==> src/rtl/uart_tx.sv <==
// uart_tx: drains a FWFT byte FIFO and serialises each word onto tx with a runtime bit-period divisor
module uart_tx #(
  parameter int DATA_WIDTH = 8,
  parameter int STOP_BITS  = 1,
  parameter int DVSR_WIDTH = 16
) (
  input  logic                  clk,
  input  logic                  reset_n,
  input  logic [DVSR_WIDTH-1:0] dvsr,
  input  logic                  empty,
  input  logic [DATA_WIDTH-1:0] r_data,
  output logic                  rd,
  output logic                  tx,
  output logic                  busy,
  output logic                  tx_done
);
  localparam int BW = $clog2(DATA_WIDTH + 1);
  typedef enum logic [1:0] {IDLE, START, DATA, STOP} state_e;
  state_e                state_q, state_d;
  logic [DVSR_WIDTH-1:0] tick_q, tick_d, dvsr_q, dvsr_d;
  logic [BW-1:0]         bit_q, bit_d;
  logic [DATA_WIDTH-1:0] shift_q, shift_d;
  logic                  tx_q, tx_d, rd_q, rd_d, busy_q, busy_d, done_q, done_d;
  logic                  last_tick;
  // next-state and registered-output values; the tick counter restarts on equality so dvsr=all-ones never wraps early
  always_comb begin
    state_d   = state_q;
    tick_d    = tick_q;
    bit_d     = bit_q;
    shift_d   = shift_q;
    dvsr_d    = dvsr_q;
    tx_d      = tx_q;
    rd_d      = 1'b0;
    done_d    = 1'b0;
    last_tick = (tick_q == dvsr_q);
    case (state_q)
      IDLE: begin
        tx_d = 1'b1;
        if (!empty) begin
          state_d = START;
          shift_d = r_data;
          dvsr_d  = dvsr;
          rd_d    = 1'b1;
          tx_d    = 1'b0;
          tick_d  = '0;
        end
      end
      START: begin
        tick_d = last_tick ? '0 : tick_q + 1'b1;
        if (last_tick) begin
          state_d = DATA;
          bit_d   = '0;
          tx_d    = shift_q[0];
        end
      end
      DATA: begin
        tick_d = last_tick ? '0 : tick_q + 1'b1;
        if (last_tick) begin
          shift_d = shift_q >> 1;
          if (bit_q == BW'(DATA_WIDTH - 1)) begin
            state_d = STOP;
            bit_d   = '0;
            tx_d    = 1'b1;
          end else begin
            bit_d = bit_q + 1'b1;
            tx_d  = shift_d[0];
          end
        end
      end
      STOP: begin
        tick_d = last_tick ? '0 : tick_q + 1'b1;
        if (last_tick) begin
          if (bit_q == BW'(STOP_BITS - 1)) begin
            state_d = IDLE;
            done_d  = 1'b1;
          end else begin
            bit_d = bit_q + 1'b1;
          end
        end
      end
      default: state_d = IDLE;
    endcase
    busy_d = (state_d != IDLE);
  end
  // state and output registers; reset drops any in-flight byte and returns the line to idle-high
  always_ff @(posedge clk) begin
    if (!reset_n) begin
      state_q <= IDLE;
      tick_q  <= '0;
      bit_q   <= '0;
      shift_q <= '0;
      dvsr_q  <= '0;
      tx_q    <= 1'b1;
      rd_q    <= 1'b0;
      busy_q  <= 1'b0;
      done_q  <= 1'b0;
    end else begin
      state_q <= state_d;
      tick_q  <= tick_d;
      bit_q   <= bit_d;
      shift_q <= shift_d;
      dvsr_q  <= dvsr_d;
      tx_q    <= tx_d;
      rd_q    <= rd_d;
      busy_q  <= busy_d;
      done_q  <= done_d;
    end
  end
  assign tx      = tx_q;
  assign rd      = rd_q;
  assign busy    = busy_q;
  assign tx_done = done_q;
endmodule

==> config.mk <==
export PLATFORM = ihp-sg13g2
export DESIGN_NAME = uart_tx
export DESIGN_NICKNAME = d
export VERILOG_FILES = /design/src/rtl/uart_tx.sv
export SDC_FILE = /design/constraint.sdc
export NUM_CORES = 1
export LEC_CHECK = 0
export ABC_AREA = 1
export BUFFER_PORTS_ARGS = -buffer_cell sg13g2_buf_2
export CAP_MARGIN = 20
export CORE_MARGIN = 30
export CORE_UTILIZATION = 52
export DETAILED_ROUTE_END_ITERATION = 8
export HOLD_SLACK_MARGIN = 0.15
export PLACE_DENSITY = 0.84
export SYNTH_ARGS = -nofsm -noshare
export SYNTH_HDL_FRONTEND = slang
export SYNTH_SLANG_ARGS = --single-unit
==> constraint.sdc <==
create_clock -name clk -period 1.2 [get_ports clk]
set_clock_uncertainty 0.05 [all_clocks]
set_input_delay 0 -clock clk [delete_from_list [all_inputs] [get_ports clk]]
set_output_delay 0 -clock clk [all_outputs]
set_load 0.01 [all_outputs]
==> results.json, run 1 <==
{
  "cts_sinks": 50,
  "startpoint_type": "register",
  "dr.pass1.iters": 4,
  "hold_class": "in -> reg",
  "ys_ff_latch": 50,
  "cts_made_buffers": 9,
  "hold_violations": 0,
  "synth_area_leader_cell": "dfrbpq_1",
  "drtIter0Drc": 456,
  "finalSetupViolCount": 34,
  "route.detailed.drc": 0,
  "antennaDiodeCount": 0,
  "die_w_microns": 156,
  "ios": 31,
  "cpPeakStageDelay_ns": 0.23,
  "syn_area_sq_um": 4760,
  "fill_cells": 307,
  "clk_pin_slew_ns": 0.06,
  "rsz0062_at_grt": "true",
  "nWellTaps": 0,
  "dpl.hpwl_microns": 7740,
  "layout-drive-gt1-share_pct": 26.2,
  "power.density_nw_per_um2": 526,
  "cp_num_buf_inv": 0,
  "crit_arrival_ns": 1.59,
  "grt_pass1_wl_microns": 19000,
  "pre_cts_ws_ns": -0.125,
  "cpMaxStageDelayCell": "dfrbpq_2",
  "drv_fanout": 0,
  "place.gp.congestion": 0.488,
  "area_growth_pct": 49.9,
  "fin_ws_ns": -0.297,
  "die_h_microns": 156,
  "clk_latency_ns": 0.25,
  "port-buffer-count": 30,
  "die-area_sq_um": 24200,
  "status": "finished with violations",
  "antenna_found_initial": 0,
  "r2r_end": "tick_q[15]",
  "dpl_cell_area_sq_um": 5880,
  "cts-root-buf": "buf_4",
  "reg2reg_slack_ns": -0.30,
  "core-area_sq_um": 8980,
  "overflow": 0,
  "peakVddDrop_uv": 6450,
  "crit_top_cell": "nand3_1",
  "routedWlPerCell_microns": 30.4,
  "yosys_warnings": 1,
  "ys_types": 26,
  "most-common-layout-cells": "buf_1, tiehi, inv_1",
  "period_share_pct": 125,
  "tritoncts": "done",
  "fmax_mhz": 668,
  "crit_chain": "nand2_2 > nor2_2 > nand3_1 > nor3_2 > nand3_1 > nor3_2 > nand3_1 > nand2_1 > nor2b_2",
  "slew_viol_final": 0,
  "synth_top_area_share_pct": 51.5,
  "num-nets-final": 553,
  "syn_avg_cell_area_sq_um": 14.6,
  "path_depth": 9,
  "reg2reg_depth": 9,
  "grt_pass1_vias": 2866,
  "p_leak_nw": 182,
  "cp-end-kind": "register",
  "final_common_cell": "buf_1",
  "worstReg2RegStart": "tick_q[1]",
  "via_per_inst": 6.42,
  "cp-startpoint": "tick_q[1]",
  "grt_use_total_pct": 7.01,
  "htree_num_levels": 3,
  "clk_path_buf_depth": 2,
  "grt_max_degree": 9,
  "period_needed_ns": 1.50,
  "wl_microns": 16100,
  "postRouteAntennaNets": 0,
  "slew_headroom_pct": 85.9,
  "cap_violations": 0,
  "crit_fanout": 4,
  "crit_family": "simple AND/OR/NAND/NOR gates",
  "yosys-top-cells-area": "dfrbpq_1, a21oi_1, o21ai_1",
  "num_rows": 25,
  "worst_pin_slew_ns": 0.354,
  "via_count": 3401,
  "violations": "negative setup slack",
  "yosysSeqAreaShare_pct": 51.5,
  "synthCells": 325,
  "crit_end": "tick_q[15]",
  "cp.required_ns": 1.30,
  "start_util_pct": 53.0,
  "design_area_sq_um": 7130,
  "crit_type": "reg -> reg"
}
## through the flow
step	hold slack (ns)	total power (W)	cells	utilization, %	setup TNS, ns
final	0.257	0.00375	530	79.4	-6.92
after global routing	0.242	0.00382	530	79.4	-9.11
after CTS	-0.0795	0.00355	519	74.9	-0.883
after detailed placement	0.123	0.00278	468	65.5	-2.07
after global placement	0.116	0.00276	468	65.5	-0.673
after floorplan	0.0493	0.00262	374	-	-0.0263
## synth_stat cells
master,count
nor3_1,10
dfrbpq_1,50
nand3_1,9
nor4_1,1
inv_1,44
a22oi_1,5
nand2_2,3
a21oi_2,1
nand2_1,36
buf_1,8
a21o_1,2
a21oi_1,46
buf_2,1
tiehi,1
nor2_2,3
nand2b_1,5
xnor2_1,7
nor2_1,38
inv_2,2
o21ai_1,31
xor2_1,5
nor2b_2,1
nor3_2,2
nand2b_2,1
nor2b_1,11
nand4_1,2
## worst reg2reg max path, stage delays in order, from the launching register on
cell	delay [ns]
dfrbpq_2	0.23
nand2_2	0.10
nor2_2	0.07
nand3_1	0.16
nor3_2	0.14
nand3_1	0.19
nor3_2	0.20
nand3_1	0.15
nand2_1	0.08
nor2b_2	0.03
## where the power goes
group / switching, W / total [W] / internal [W]
sequential: 0.0000438 / 0.00240 / 0.00236
combinational: 0.000341 / 0.000629 / 0.000288
clock: 0.000428 / 0.000721 / 0.000293
## how the worst min path moves through the flow
stage / cells past startpoint / start / to / slack, ns
after floorplan: 2 / dvsr[6] / dvsr_q[6] / 0.05
after global placement: 3 / dvsr[1] / dvsr_q[1] / 0.12
after detailed placement: 3 / dvsr[8] / dvsr_q[8] / 0.12
after CTS: 3 / reset_n / dvsr_q[11] / -0.08
after global routing: 4 / dvsr[2] / dvsr_q[2] / 0.24
final: 4 / dvsr[2] / dvsr_q[2] / 0.26
## flip-flops by register name, indices dropped and copies added, names as in the netlist
name and cells:
tick_q 16, state_q 2, shift_q 8, tx_done 1, tx 1, busy 1
rd 1, bit_q 4, dvsr_q 16
## logic make-up after synthesis
kind of cell           after synthesis  synth area share (%)
AO/OA/AOI/OAI                       85                  16.7
XOR/XNOR                            12                  3.66
buffers and inverters               55                  6.75
flip-flops                          50                  51.5
other                                1                 0.153
AND/OR/NAND/NOR                    122                  21.3
## layer usage
| layer | GRT usage (%) | wire length, microns |
|---|---|---|
| Metal4 | 1.18 | 2630 |
| Metal3 | 8.25 | 5250 |
| Metal5 | 0 | 31 |
| Metal2 | 20.2 | 8200 |
## layout make-up
| type | count | area [sq um] | area share, % |
|---|---|---|---|
| Clock buffer | 9 | 131 | 1.83 |
| Clock inverter | 6 | 32.7 | 0.458 |
| Inverter | 46 | 263 | 3.69 |
| Multi-Input combinational cell | 219 | 2230 | 31.3 |
| Sequential cell | 50 | 2470 | 34.6 |
| Tie cell | 50 | 363 | 5.09 |
| Timing Repair Buffer | 150 | 1640 | 23.0 |
## timing repair
item	CTS	global route
pin swaps	14	16
endpoints found under the hold margin	48	10
resized for setup	38	54
hold buffers	28	3
setup buffers	9	9
endpoints found under the setup margin	33	39
(Power assumes the default switching activity.)
==> inputs of run 2 (changes only) <==
- TNS_END_PERCENT: not set -> 5
==> results.json, run 2 (same netlist as run 1, synthesis figures left out) <==
{
  "reg.largest.list": "dvsr_q x16, tick_q x16, shift_q x8",
  "die_h_microns": 156,
  "cp.required_ns": 1.25,
  "fin_hold_ws_ns": 0.257,
  "layout-drive-gt1-share_pct": 18.3,
  "crit_chain": "xnor2_1 > nand2_1 > nor2_1 > nand3_1 > nor2_2 > a21oi_2 > buf_4 > nor2_1 > a21oi_1 > nor2_2",
  "routedWlPerCell_microns": 22.9,
  "cpPeakStageDelay_ns": 0.21,
  "seqCellArea_sq_um": 2460,
  "clk_latency_ns": 0.23,
  "p_leak_nw": 194,
  "dp_cells": 468,
  "crit_type": "reg -> reg",
  "core-area_sq_um": 8980,
  "power.density_nw_per_um2": 531,
  "num_rows": 25,
  "wl_microns": 11800,
  "worst_pin_slew_ns": 0.331,
  "cts_sinks": 50,
  "dr.pass1.iters": 8,
  "grt_max_degree": 9,
  "most-common-layout-cells": "buf_1, tiehi, inv_1",
  "via_count": 2949,
  "dpl.hpwl_microns": 7740,
  "final_util_pct": 74.6,
  "via_per_inst": 5.73,
  "cap_violations": 0,
  "antennaDiodeCount": 0,
  "min_from": "dvsr[2]",
  "cts-root-buf": "buf_4",
  "cts_made_buffers": 9,
  "area_growth_pct": 40.8,
  "cp_num_buf_inv": 1,
  "port-buffer-count": 30,
  "num-nets-final": 538,
  "cp-end-kind": "register",
  "slew_viol_final": 0,
  "finalNonFillerCells": 515,
  "grt_pass1_vias": 2835,
  "crit_fanout": 6,
  "nWellTaps": 0,
  "multi_input_area_sq_um": 2070,
  "die_w_microns": 156,
  "ios": 31,
  "drtIter0Drc": 279,
  "cp-startpoint": "dvsr_q[9]",
  "clk_pin_slew_ns": 0.05,
  "period_share_pct": 113,
  "crit_arrival_ns": 1.41,
  "grt_pass1_wl_microns": 18200,
  "startpoint_type": "register",
  "antenna_found_initial": 0,
  "cpMaxStageDelayCell": "dfrbpq_1",
  "final_common_cell": "buf_1",
  "fin_ws_ns": -0.160,
  "die-area_sq_um": 24200,
  "grt_use_total_pct": 6.64,
  "period_needed_ns": 1.36,
  "hold_violations": 0,
  "overflow": 0,
  "drv_fanout": 0,
  "slew_headroom_pct": 86.8,
  "fmax_mhz": 735,
  "hold_class": "in -> reg",
  "tns_ns": -1.97,
  "clk_path_buf_depth": 2,
  "postRouteAntennaNets": 0,
  "peakVddDrop_uv": 5560,
  "violations": "negative setup slack",
  "status": "finished with violations",
  "tritoncts": "done",
  "htree_num_levels": 3,
  "rsz0062_at_grt": "true",
  "crit_family": "simple AND/OR/NAND/NOR gates",
  "route.detailed.drc": 0,
  "place.gp.congestion": 0.488,
  "finalSetupViolCount": 26,
  "start_util_pct": 53.0,
  "fill_cells": 358,
  "worstReg2RegStart": "dvsr_q[9]"
}
-- run 2: cell types whose count changed in the layout (fill, tap and decap cells not counted), moves of 4 or more --
cell     change
nor2_1      +11
nor2_2      -11
a21oi_1     +10
a21oi_2     -10
buf_1        -8
nand2_1      +7
nand2_2      -7
nor3_1       +6
nor3_2       -6
buf_8        -4
-- run 2: worst register-to-register path, delay by kind of cell (launching register included) --
| family | cells | stage delay (ns) |
|---|---|---|
| xor+xnor | 1 | 0.10 |
| simple gates | 6 | 0.56 |
| flops | 1 | 0.21 |
| compound gates | 2 | 0.20 |
| buf+inv | 1 | 0.12 |
-- run 2: repair_timing --
item,4_1_cts,5_1_grt
gates resized for setup,21,19
pin swaps,6,2
hold buffers,28,2
endpoints found under the hold margin,46,11
setup buffers,1,1
endpoints found under the setup margin,33,35
-- run 2: power by group --
part           total [W]  switching (W)  internal, W
registers        0.00240      0.0000374      0.00236
clock network   0.000666       0.000374     0.000292
logic           0.000495       0.000266     0.000229
-- run 2: area by class of cell --
class,instances,area share [%]
sequential,50,36.8
clock inverter,6,0.488
inverter,46,3.87
clock buffer,9,1.95
timing repair buffer,135,20.6
multi-input combinational,219,30.9
tie,50,5.42
-- run 2: path summary, 6_finish.rpt --
path	end	slack, ns	depth (start not counted)
setup / recovery	shift_q[1]	-0.16	10
hold / removal	dvsr_q[2]	0.26	4
setup reg to reg	shift_q[1]	-0.16	10
hold reg to reg	bit_q[1]	0.27	2
-- run 2: layer usage --
layer | vias up | routed length [microns] | GRT usage (%)
Metal1 | 1421 | - | -
Metal2 | 1339 | 6600 | 19.0
Metal3 | 187 | 3960 | 8.11
Metal4 | 2 | 1240 | 0.883
Metal5 | - | 0 | 0
-- run 2: through the flow --
step	cell area, sq um	setup WS (ns)	power (W)
floorplan	5110	-0.0263	0.00262
detailed placement	5880	-0.125	0.00278
global route	6700	-0.232	0.00367
CTS	6580	-0.0927	0.00351
global placement	5880	-0.0606	0.00276
finish	6700	-0.160	0.00356
==> inputs of run 3 (changes only) <==
- CELL_PAD_IN_SITES_DETAIL_PLACEMENT: not set -> 1
- CELL_PAD_IN_SITES_GLOBAL_PLACEMENT: not set -> 1
- CORE_UTILIZATION: 52 -> 41
==> results.json, run 3 (same netlist as run 1, synthesis figures left out) <==
{
  "clk_path_buf_depth": 2,
  "crit_type": "reg -> reg",
  "r2r_end": "shift_q[1]",
  "fmax_mhz": 657,
  "drv_fanout": 0,
  "clk_latency_ns": 0.24,
  "power.total_w": 0.00358,
  "cp-startpoint": "dvsr_q[6]",
  "cpPeakStageDelay_ns": 0.21,
  "die-area_sq_um": 28100,
  "overflow": 0,
  "p_comb_share_pct": 13.6,
  "route.detailed.drc": 0,
  "antenna_found_initial": 0,
  "power.density_nw_per_um2": 533,
  "worst_pin_slew_ns": 0.256,
  "status": "finished with violations",
  "cts-root-buf": "buf_4",
  "cp.required_ns": 1.26,
  "startpoint_type": "register",
  "reg2reg_depth": 11,
  "min_from": "reset_n",
  "die_w_microns": 168,
  "reg.largest.list": "dvsr_q x16, tick_q x16, shift_q x8",
  "core-area_sq_um": 11300,
  "start_util_pct": 42.0,
  "p_leak_nw": 266,
  "via_per_inst": 5.46,
  "htree_num_levels": 3,
  "grt_max_degree": 9,
  "port-buffer-count": 30,
  "cp_num_buf_inv": 2,
  "layout-drive-gt1-share_pct": 20.5,
  "min_path_cells": 3,
  "die_h_microns": 168,
  "peakVddDrop_uv": 5260,
  "swShare_pct": 19.7,
  "area_growth_pct": 41.3,
  "wl_metal4_microns": 579,
  "cap_violations": 0,
  "crit_fanout": 5,
  "finalSetupViolCount": 49,
  "most-common-layout-cells": "buf_1, tiehi, inv_1",
  "route.layer.metal2.wl_microns": 7270,
  "drtIter0Drc": 115,
  "hold_violations": 5,
  "tritoncts": "done",
  "period_share_pct": 127,
  "grt_use_total_pct": 5.87,
  "clk_pin_slew_ns": 0.05,
  "cp-end-kind": "register",
  "final_util_pct": 59.3,
  "p_sw_w": 0.000706,
  "hold_class": "in -> reg",
  "clock_power_share_pct": 19.4,
  "seqPwrFrac_pct": 67.0,
  "period_needed_ns": 1.52,
  "worstReg2RegStart": "dvsr_q[6]",
  "final_common_cell": "buf_1",
  "ios": 31,
  "wl_microns": 12700,
  "top_layer": "Metal4",
  "slew_headroom_pct": 89.8,
  "antennaDiodeCount": 0,
  "dr.pass1.iters": 4,
  "cts_made_buffers": 9,
  "rsz0062_at_grt": "true",
  "grt_pass1_vias": 2775,
  "tns_ns": -7.17,
  "dr_wl_metal3_microns": 4860,
  "crit_family": "simple AND/OR/NAND/NOR gates",
  "num-nets-final": 536,
  "slew_viol_final": 0,
  "p_int_w": 0.00287,
  "dpl.hpwl_microns": 8150,
  "fin_hold_ws_ns": -0.0688,
  "crit_arrival_ns": 1.58,
  "cts_hold_buf": 30,
  "place.gp.congestion": 0.499,
  "fin_ws_ns": -0.322,
  "dpl_cell_area_sq_um": 5810,
  "reg2reg_slack_ns": -0.32,
  "pre_cts_ws_ns": -0.152,
  "cpMaxStageDelayCell": "dfrbpq_2",
  "crit_chain": "xnor2_1 > nand2_1 > nor2_2 > nand3_1 > nor2_2 > buf_2 > a21oi_2 > buf_8 > nor2_1 > a21oi_1 > nor2_1",
  "design_area_sq_um": 6720,
  "postRouteAntennaNets": 0,
  "min_to": "state_q[0]",
  "grt_pass1_wl_microns": 18800,
  "num_rows": 28,
  "cts_sinks": 50,
  "violations": "negative hold slack, negative setup slack",
  "via_count": 2803,
  "routedWlPerCell_microns": 24.8,
  "nWellTaps": 0
}
run 3: cell types whose count changed in the layout (fill, tap and decap cells not counted), moves of 2 or more:
cell	previous run	this run
buf_1	64	56
buf_2	36	43
dfrbpq_1	43	40
dfrbpq_2	7	10
nor2_1	27	30
nor2_2	14	11
a21oi_1	44	42
a21oi_2	3	5
buf_4	11	9
inv_1	49	47
run 3: timing repair:
item	in CTS	in global routing
pin swaps	9	11
endpoints found under the hold margin	44	5
gates resized for setup	29	16
setup buffers	5	8
setup endpoints to repair	37	49
run 3: tightest hold or removal path, stage by stage:
cell and delay, ns:
buf_2 0.10, nand2_2 0.05, inv_1 0.04
run 3: area by class of cell:
type | instances | area [sq um]
multi-input cells | 219 | 2080
flip-flops and latches | 50 | 2470
tie cells | 50 | 363
clock inverters | 6 | 32.7
clock buffers | 9 | 131
inverters | 46 | 267
repair buffers | 133 | 1380
fillers | 810 | 4610
run 3: how the worst max path moves through the flow:
stage,to,slack (ns),cells after the start
floorplan,tick_q[15],-0.03,9
global route,shift_q[1],-0.39,11
global placement,bit_q[3],-0.09,9
CTS,busy,-0.09,11
finish,shift_q[1],-0.32,11
detailed placement,tick_q[9],-0.15,11
run 3: power groups by stage:
stage | sequential (W) | combinational [W] | clock, W
final | 0.00240 | 0.000486 | 0.000695
after global routing | 0.00240 | 0.000533 | 0.000784
after CTS | 0.00240 | 0.000436 | 0.000703
after detailed placement | 0.00243 | 0.000356 | 0
after global placement | 0.00242 | 0.000338 | 0
after floorplan | 0.00242 | 0.000209 | 0
run 3: per-stage QoR:
| stage | instances | hold slack, ns |
|---|---|---|
| after floorplan | 374 | 0.0493 |
| after global placement | 457 | 0.113 |
| after detailed placement | 457 | 0.119 |
| after CTS | 507 | -0.0876 |
| after global routing | 513 | -0.0900 |
| final | 513 | -0.0688 |
run 3: layer usage:
metal	global-route usage [%]	up-vias
Metal1	-	1413
Metal2	16.2	1313
Metal3	8.15	77
Metal4	0.0473	0
Metal5	0	-
